**src/rtl/motor_pkg.sv**
```systemverilog
// ---------------------------------------------------------------------------
// motor_pkg
// Shared definitions for the H-bridge PWM driver: motor command encodings,
// per-channel state encodings and the bridge pin decode helper.
// No ports (package).
// ---------------------------------------------------------------------------
package motor_pkg;

    typedef enum logic [1:0] {
        CMD_COAST = 2'b00,
        CMD_FWD   = 2'b01,
        CMD_REV   = 2'b10,
        CMD_BRAKE = 2'b11
    } cmd_e;

    typedef enum logic [1:0] {
        ST_IDLE  = 2'b00,
        ST_DRIVE = 2'b01,
        ST_DEAD  = 2'b10
    } ch_state_e;

    // Returns {in1, in2} for a driving command. Brake holds both inputs high
    // and ignores the PWM phase; coast releases both.
    function automatic logic [1:0] pin_decode(input logic [1:0] cmd,
                                              input logic       pwm_on);
        logic [1:0] pins;
        case (cmd)
            CMD_FWD:   pins = {pwm_on, 1'b0};
            CMD_REV:   pins = {1'b0, pwm_on};
            CMD_BRAKE: pins = 2'b11;
            default:   pins = 2'b00;
        endcase
        return pins;
    endfunction

endpackage

```
**src/rtl/hbridge_channel.sv**
```systemverilog
// ---------------------------------------------------------------------------
// hbridge_channel
// One H-bridge channel: command sample register, period-aligned duty latch,
// IDLE/DRIVE/DEAD state machine with dead-time counter, registered pins.
//
// Ports:
//   clk, reset   clock, synchronous active-high reset
//   enable       global drive enable; low forces IDLE and pins low
//   wrap         high on the cycle whose edge brings the PWM counter to 0
//   cnt          shared PWM counter
//   cmd          motor command (coast/fwd/rev/brake)
//   duty         requested duty, latched at wrap
//   in1, in2     registered bridge inputs
//   busy         high while the channel is in dead time
// ---------------------------------------------------------------------------
module hbridge_channel
    import motor_pkg::*;
#(
    parameter int CNT_W    = 8,
    parameter int DEAD_CYC = 16
) (
    input  logic             clk,
    input  logic             reset,
    input  logic             enable,
    input  logic             wrap,
    input  logic [CNT_W-1:0] cnt,
    input  logic [1:0]       cmd,
    input  logic [CNT_W-1:0] duty,
    output logic             in1,
    output logic             in2,
    output logic             busy
);

    localparam int DW = (DEAD_CYC > 1) ? $clog2(DEAD_CYC) : 1;
    localparam logic [DW-1:0] DEAD_LOAD = DW'(DEAD_CYC - 1);

    logic [1:0]       cmd_q, cmd_d;
    logic [CNT_W-1:0] duty_lat_q, duty_lat_d;
    ch_state_e        state_q, state_d;
    logic [1:0]       cur_q, cur_d;
    logic [1:0]       pend_q, pend_d;
    logic [DW-1:0]    dead_q, dead_d;
    logic [1:0]       pins_q, pins_d;
    logic             pwm_on;

    assign pwm_on = (cnt < duty_lat_q);

    always_comb begin
        cmd_d      = cmd;
        duty_lat_d = wrap ? duty : duty_lat_q;
        state_d    = state_q;
        cur_d      = cur_q;
        pend_d     = pend_q;
        dead_d     = dead_q;

        if (!enable) begin
            state_d = ST_IDLE;
            dead_d  = '0;
        end else begin
            case (state_q)
                ST_IDLE: begin
                    if (cmd_q != CMD_COAST) begin
                        state_d = ST_DRIVE;
                        cur_d   = cmd_q;
                    end
                end
                ST_DRIVE: begin
                    if (cmd_q == CMD_COAST) begin
                        state_d = ST_IDLE;
                    end else if (cmd_q != cur_q) begin
                        state_d = ST_DEAD;
                        pend_d  = cmd_q;
                        dead_d  = DEAD_LOAD;
                    end
                end
                ST_DEAD: begin
                    if (cmd_q == CMD_COAST) begin
                        state_d = ST_IDLE;
                        dead_d  = '0;
                    end else if (dead_q == '0) begin
                        // A command change on this final cycle is picked up
                        // from DRIVE on the next cycle as a fresh reversal.
                        state_d = ST_DRIVE;
                        cur_d   = pend_q;
                    end else begin
                        // Retargeting during dead time keeps the count running.
                        pend_d = cmd_q;
                        dead_d = dead_q - DW'(1);
                    end
                end
                default: begin
                    state_d = ST_IDLE;
                end
            endcase
        end

        // Pins follow the next state so they change on the same edge as the
        // state register; this makes the zero window exactly DEAD_CYC long.
        pins_d = (state_d == ST_DRIVE) ? pin_decode(cur_d, pwm_on) : 2'b00;
    end

    always_ff @(posedge clk) begin
        if (reset) begin
            cmd_q      <= 2'b00;
            duty_lat_q <= '0;
            state_q    <= ST_IDLE;
            cur_q      <= 2'b00;
            pend_q     <= 2'b00;
            dead_q     <= '0;
            pins_q     <= 2'b00;
        end else begin
            cmd_q      <= cmd_d;
            duty_lat_q <= duty_lat_d;
            state_q    <= state_d;
            cur_q      <= cur_d;
            pend_q     <= pend_d;
            dead_q     <= dead_d;
            pins_q     <= pins_d;
        end
    end

    assign in1  = pins_q[1];
    assign in2  = pins_q[0];
    assign busy = (state_q == ST_DEAD);

endmodule

```
**src/rtl/hbridge_pwm_driver.sv**
```systemverilog
// ---------------------------------------------------------------------------
// hbridge_pwm_driver
// Two-channel H-bridge PWM driver with shoot-through-safe direction reversal.
// Holds the shared prescaler, PWM counter and period_start strobe, and two
// independent hbridge_channel instances.
//
// Ports:
//   clk, reset          clock, synchronous active-high reset
//   enable              global drive enable
//   cmd_a, cmd_b        per-motor commands (00 coast, 01 fwd, 10 rev, 11 brake)
//   duty_a, duty_b      per-motor duty, applied from the next PWM period
//   a_in1/a_in2         bridge A inputs
//   b_in1/b_in2         bridge B inputs
//   a_busy, b_busy      channel in dead time
//   period_start        one-clk pulse when the PWM counter wraps to 0
// ---------------------------------------------------------------------------
module hbridge_pwm_driver
    import motor_pkg::*;
#(
    parameter int PRESCALE = 4,
    parameter int DEAD_CYC = 16,
    parameter int CNT_W    = 8
) (
    input  logic             clk,
    input  logic             reset,
    input  logic             enable,
    input  logic [1:0]       cmd_a,
    input  logic [1:0]       cmd_b,
    input  logic [CNT_W-1:0] duty_a,
    input  logic [CNT_W-1:0] duty_b,
    output logic             a_in1,
    output logic             a_in2,
    output logic             b_in1,
    output logic             b_in2,
    output logic             a_busy,
    output logic             b_busy,
    output logic             period_start
);

    localparam int PW = (PRESCALE > 1) ? $clog2(PRESCALE) : 1;
    localparam logic [PW-1:0] PRESC_TC = PW'(PRESCALE - 1);

    logic [PW-1:0]    presc_q, presc_d;
    logic [CNT_W-1:0] cnt_q, cnt_d;
    logic             period_start_q, period_start_d;
    logic             tick;
    logic             wrap;

    assign tick = (presc_q == PRESC_TC);
    // High on the cycle whose closing edge brings the counter back to 0.
    assign wrap = tick && (cnt_q == {CNT_W{1'b1}});

    always_comb begin
        presc_d        = tick ? '0 : presc_q + PW'(1);
        cnt_d          = tick ? cnt_q + CNT_W'(1) : cnt_q;
        period_start_d = wrap;
    end

    always_ff @(posedge clk) begin
        if (reset) begin
            presc_q        <= '0;
            cnt_q          <= '0;
            period_start_q <= 1'b0;
        end else begin
            presc_q        <= presc_d;
            cnt_q          <= cnt_d;
            period_start_q <= period_start_d;
        end
    end

    assign period_start = period_start_q;

    hbridge_channel #(
        .CNT_W    (CNT_W),
        .DEAD_CYC (DEAD_CYC)
    ) u_chan_a (
        .clk    (clk),
        .reset  (reset),
        .enable (enable),
        .wrap   (wrap),
        .cnt    (cnt_q),
        .cmd    (cmd_a),
        .duty   (duty_a),
        .in1    (a_in1),
        .in2    (a_in2),
        .busy   (a_busy)
    );

    hbridge_channel #(
        .CNT_W    (CNT_W),
        .DEAD_CYC (DEAD_CYC)
    ) u_chan_b (
        .clk    (clk),
        .reset  (reset),
        .enable (enable),
        .wrap   (wrap),
        .cnt    (cnt_q),
        .cmd    (cmd_b),
        .duty   (duty_b),
        .in1    (b_in1),
        .in2    (b_in2),
        .busy   (b_busy)
    );

endmodule
```
**config.mk**
```make
export PLATFORM = asap7
export DESIGN_NAME = hbridge_pwm_driver
export DESIGN_NICKNAME = d
export VERILOG_FILES = /design/src/rtl/motor_pkg.sv /design/src/rtl/hbridge_channel.sv /design/src/rtl/hbridge_pwm_driver.sv
export SDC_FILE = /design/constraint.sdc
export NUM_CORES = 1
export LEC_CHECK = 0
export BUFFER_PORTS_ARGS = -buffer_cell BUFx2_ASAP7_75t_R
export CELL_PAD_IN_SITES_DETAIL_PLACEMENT = 0
export CELL_PAD_IN_SITES_GLOBAL_PLACEMENT = 2
export CORE_MARGIN = 1
export CORE_UTILIZATION = 35
export CORNER = TC
export DETAILED_ROUTE_END_ITERATION = 8
export PLACE_DENSITY = 0.77
export SLEW_MARGIN = 0
export SYNTH_ARGS = -nofsm -noshare
export SYNTH_HDL_FRONTEND = slang
export SYNTH_SLANG_ARGS = --single-unit
```
**constraint.sdc**
```tcl
# times in ps, capacitances in fF
create_clock -name clk -period 310 [get_ports clk]
set_input_delay 62 -clock clk [delete_from_list [all_inputs] [get_ports clk]]
set_output_delay 62 -clock clk [all_outputs]
set_load 2 [all_outputs]
```
==> results of run 1 <==
cells in the mapped netlist, types with 4 or more instances:
cell,n
AND3x1,15
NAND2x1,10
OR3x1,5
OA211x2,14
DFFHQNx1,55
AO32x1,4
AO21x1,18
XNOR2x2,6
OAI21x1,12
AO22x1,15
AOI21x1,5
AO22x2,9
INVx1,52
BUFx2,8
OA21x2,14
AOI211x1,5
AND2x2,22
metal layers:
metal	GRT usage, %	vias up	routed length (um)
M1	-	1078	-
M2	11.82	1333	289
M3	8.952	69	278
M4	2.120	17	38
M5	1.603	0	17
M6	0	0	0
M7	0	-	0
worst reg2reg max path, stage delays in order, from the launching register on:
cell and delay, ps:
DFFHQNx1 63, OR4x1 44, OR3x1 35, OR4x1 49
NOR2x2 21, AND2x4 31, AO22x1 29
worst paths after layout:
path                                         start                     end  slack (ps)  cells past startpoint
worst min-delay path                      cmd_b[0]       u_chan_b.cmd_q[0]           9                      2
worst max register to register          presc_q[1]  u_chan_b.duty_lat_q[6]          27                      6
worst min register to register  u_chan_a.pend_q[0]      u_chan_a.pend_q[0]          59                      1
worst max-delay path                    presc_q[1]  u_chan_b.duty_lat_q[6]          27                      6
where the power goes:
group          total, mW  internal, mW  switching (mW)
Sequential         0.217         0.212         0.00455
Clock              0.163        0.0938          0.0688
Combinational     0.0335        0.0175          0.0160
Total              0.413         0.324          0.0894
layout make-up:
class,instances,share of cell area [%]
sequential,55,35.95
tap,76,4.967
multi-input combinational,174,44.12
inverter,53,5.229
timing repair buffer,38,6.503
clock buffer,8,3.235
through the flow:
step	hold WS (ps)	instances	area, um2
after detailed placement	58.72	396	43.17
after floorplan	56.38	292	39.02
after CTS	6.334	404	44.61
final	9.461	404	44.61
after global routing	3.639	404	44.61
after global placement	58.78	396	43.17
state kept, by name, indices dropped and copies added, names as in the netlist, 4 cells and up:
| signal | cells |
|---|---|
| cnt_q | 8 |
| u_chan_a.duty_lat_q | 8 |
| u_chan_b.duty_lat_q | 8 |
| u_chan_a.dead_q | 4 |
| u_chan_b.dead_q | 4 |
logic make-up (layout without fill, tap and decap cells):
kind of cell,count (synthesis),in the layout
and+or+nand+nor,61,61
adders and majority gates,2,2
xor gates and xnor gates,8,8
buffers and inverters,63,99
DFF,55,55
AOI/OAI and AO/OA,103,103
==> results.py, run 1 <==
metrics = {
    "outcome": {
        "status": "finished, final reports clean",
    },
    "timing": {
        "setup_viol": 0,
        "rsz0062_at_grt": "false",
        "tightest_slew_ps": 77.10,
        "period_needed_ps": 283.2,
        "final_max_slew_viol_count": 0,
        "hold_viol": 0,
        "fmax_mhz": 3532,
        "skew_ps": 6.948,
        "period_share_pct": 91.34,
        "relSlewSlack_pct": 75.90,
        "final.setup.tns_ps": 0,
        "fin_ws_ps": 26.84,
    },
    "finish": {
        "fin_util_pct": 41.30,
        "num-nets-final": 350,
        "fill_cells": 541,
        "multi_input_area_um2": 19.68,
        "drive_gt1_share_pct": 36.89,
        "num_antenna_cells": 0,
        "seq_area_um2": 16.04,
        "final_cell_mix": "DFFHQNx1 (55), INVx1 (52), BUFx2 (34), AND2x2 (22), AO21x1 (18)",
        "area_growth_pct": 14.35,
        "layout_commonest_cell": "DFFHQNx1",
    },
    "critical_path": {
        "cp_slowest_stage_delay_ps": 63,
        "crit_fanout": 17,
        "start_kind": "flop",
        "cp_top_family": "simple AND/OR/NAND/NOR gates",
        "crit_chain": "OR4x1, OR3x1, OR4x1, NOR2x2, AND2x4, AO22x1",
        "endpoint_kind": "flop",
        "worstSetupPathType": "reg -> reg",
        "crit_required_ps": 359,
        "critPathSlowestCell": "DFFHQNx1",
        "cp_num_buf_inv": 0,
        "crit_path_frequent_cell": "OR4x1",
        "arrival_ps": 332,
    },
    "yosys": {
        "synthArstFlopShare_pct": 0,
        "yosys.area_share.simple_pct": 14.31,
        "syn-num-nets": 315,
        "synth_area_leaders": "DFFHQNx1 (41%), INVx1 (5.8%), AO22x1 (5.0%)",
        "syn_area_per_cell_um2": 0.1336,
        "synth_xor_area_share_pct": 3.288,
        "synth.cell_area_um2": 39.02,
        "synth_comb_area_leader": "compound AO/OA/AOI/OAI gates",
        "yosysSeqAreaShare_pct": 41.11,
        "synthDominantCellAreaShare_pct": 41.11,
        "synth_area_leader_cell": "DFFHQNx1",
        "synth-seq-cells": 55,
        "synth_fa_ha_area_share_pct": 0.6726,
        "yosys_warnings": 1,
        "ys_types": 31,
        "synth-compound-area-share_pct": 32.17,
        "syn_inst": 292,
        "ys.flop_type": "DFFHQNx1",
    },
    "power_and_ir_drop": {
        "p_per_area_nw_per_um2": 9261,
        "p_leak_nw": 42.97,
        "total_power_mw": 0.4132,
        "max-vdd-ir-drop_v": 0.004311,
    },
    "routing": {
        "antenna_left": 0,
        "vias": 2497,
        "drtIter0Drc": 23,
        "first_pass_iters": 2,
        "drc": 0,
        "wirelength_um": 623,
        "viasPerCell": 6.181,
        "wl_per_cell_um": 1.542,
    },
    "place": {
        "io_buffers": 29,
        "hpwl_um": 479.9,
        "place_ws_ps": 29.99,
        "gp_congestion": 0.5156,
    },
    "clocking": {
        "path_clk_slew_ps": 51,
        "cts_num_sinks": 55,
        "clk_latency_ps": 62,
        "cts_hold_buf": 0,
        "postCtsSetupRepairBufs": 0,
        "cts.repair.resized": 0,
        "clockRootBuffer": "BUFx2",
        "cts_tree": "done",
        "cts_buffers": 5,
        "cts_buffer_depth": 2,
        "htree_num_levels": 2,
    },
    "floorplan": {
        "rows": 38,
        "io_pins": 30,
        "fp.dieH_um": 12.56,
        "die_area_um2": 157.7,
        "start_util_pct": 36.11,
        "die_width_um": 12.56,
        "coreArea_um2": 108.0,
    },
    "global_routing": {
        "grt_pass1_wl_mm": 1.047,
        "overflow": 0,
        "grt_start_max_net_pins": 19,
        "first_global_vias": 2367,
        "grt_usage_pct": 4.980,
    },
    "hold_path": {
        "hold_class": "in -> reg",
    },
    "flow_run": {
        "max-cap-violations": 0,
    },
}
No activity file was read; power rests on OpenSTA's default activity.
==> inputs of run 2 (changes only) <==
- CELL_PAD_IN_SITES_DETAIL_PLACEMENT: 0 -> 2
==> run 2 against run 1 <==
Compared with the run above: count of clock-buffer cells in the layout down 2; via count grew 0.76%; non-clock buffer count stayed put; largest power group unchanged.
==> results.py, run 2 (synthesis gave the netlist of run 1 again) <==
metrics = {
    "clocking": {
        "cts_tree": "done",
        "htree_num_levels": 2,
        "postCtsSetupRepairBufs": 0,
        "cts_buffer_depth": 2,
        "clockRootBuffer": "BUFx2",
        "cts.repair.resized": 0,
        "path_clk_slew_ps": 53,
        "cts_num_sinks": 55,
        "cts_hold_buf": 0,
        "cts_buffers": 5,
        "clk_latency_ps": 61,
    },
    "hold_path": {
        "hold_class": "in -> reg",
        "hold_start": "cmd_a[1]",
    },
    "finish": {
        "multi_input_area_um2": 19.68,
        "layout_commonest_cell": "DFFHQNx1",
        "final_cell_mix": "DFFHQNx1 (55), INVx1 (52), BUFx2 (34), AND2x2 (22), AO21x1 (18)",
        "fin_util_pct": 40.65,
        "final_cells": 404,
        "reg.largest.list": "cnt_q x8, u_chan_a.duty_lat_q x8, u_chan_b.duty_lat_q x8",
        "drive_gt1_share_pct": 36.89,
        "seq_area_um2": 16.04,
        "area_growth_pct": 12.56,
        "num-nets-final": 350,
        "fill_cells": 661,
        "num_antenna_cells": 0,
    },
    "routing": {
        "first_pass_iters": 2,
        "antenna_left": 0,
        "wirelength_um": 701,
        "wl_per_cell_um": 1.735,
        "vias": 2516,
        "drc": 0,
        "drtIter0Drc": 90,
        "viasPerCell": 6.228,
    },
    "critical_path": {
        "arrival_ps": 336,
        "endpoint_kind": "flop",
        "crit_required_ps": 359,
        "cp-startpoint": "presc_q[1]",
        "start_kind": "flop",
        "reg2reg_from": "presc_q[1]",
        "worstSetupPathType": "reg -> reg",
        "crit_fanout": 17,
    },
    "timing": {
        "final.setup.tns_ps": 0,
        "period_share_pct": 92.61,
        "hold_viol": 0,
        "period_needed_ps": 287.1,
        "tightest_slew_ps": 78.06,
        "setup_viol": 0,
        "final_max_slew_viol_count": 0,
        "rsz0062_at_grt": "false",
        "fmax_mhz": 3483,
        "relSlewSlack_pct": 75.61,
        "skew_ps": 6.450,
    },
    "floorplan": {
        "start_util_pct": 36.11,
        "fp.dieH_um": 12.56,
        "rows": 38,
        "die_width_um": 12.56,
        "die_area_um2": 157.7,
        "io_pins": 30,
        "coreArea_um2": 108.0,
    },
    "place": {
        "hpwl_um": 549,
        "dp_cells": 396,
        "gp_congestion": 0.5156,
        "io_buffers": 29,
    },
    "global_routing": {
        "grt_pass1_wl_mm": 1.212,
        "first_global_vias": 2624,
        "grt_usage_pct": 5.672,
        "overflow": 0,
        "grt_start_max_net_pins": 19,
    },
    "power_and_ir_drop": {
        "max-vdd-ir-drop_v": 0.003061,
        "p_leak_nw": 41.74,
        "total_power_mw": 0.3550,
        "p_per_area_nw_per_um2": 8084,
    },
    "flow_run": {
        "max-cap-violations": 0,
    },
    "outcome": {
        "status": "finished, final reports clean",
    },
}
## run 2: report_power, final
group	leakage [nW]	switching [mW]	internal [mW]
clock network	0.853	0.0701	0.0338
logic	28.8	0.0163	0.0175
registers	12.1	0.00466	0.213
total	41.7	0.0911	0.264
## run 2: through the flow
stage,setup WS (ps),hold slack (ps),cell area (um2)
after floorplan,-3.292,56.38,39.02
after global placement,31.94,58.78,43.17
after detailed placement,27.62,58.97,43.17
after CTS,22.01,8.264,43.92
after global routing,13.27,5.037,43.92
final,22.90,10.10,43.92
## run 2: final timing paths
check	end	slack (ps)	cells past startpoint
setup / recovery	u_chan_a.duty_lat_q[6]	23	6
hold / removal	u_chan_a.cmd_q[1]	10	2
setup reg to reg	u_chan_a.duty_lat_q[6]	23	6
hold reg to reg	u_chan_a.pend_q[0]	58	1
## run 2: layout make-up
class | instances | area share, %
clock buffers | 6 | 1.295
clock inverters | 2 | 0.3984
inverters | 53 | 5.312
multi-input cells | 174 | 44.82
flip-flops and latches | 55 | 36.52
well taps | 76 | 5.046
repair buffers | 38 | 6.607
## run 2: routing by layer
metal	up-vias	share of wire [%]	wire length [um]	GRT usage, %
M1	1078	-	-	-
M2	1379	46	322	13.54
M3	45	48	333	10.90
M4	14	4.6	32	2.096
M5	0	1.9	13	1.120
M6	0	0	0	0
M7	-	0	0	0
## run 2: worst max-delay path, stage by stage (launching register included)
cell,delay (ps)
DFFHQNx1,64
OR4x1,44
OR3x1,34
OR4x1,49
NOR2x2,21
AND2x4,31
AO22x1,29
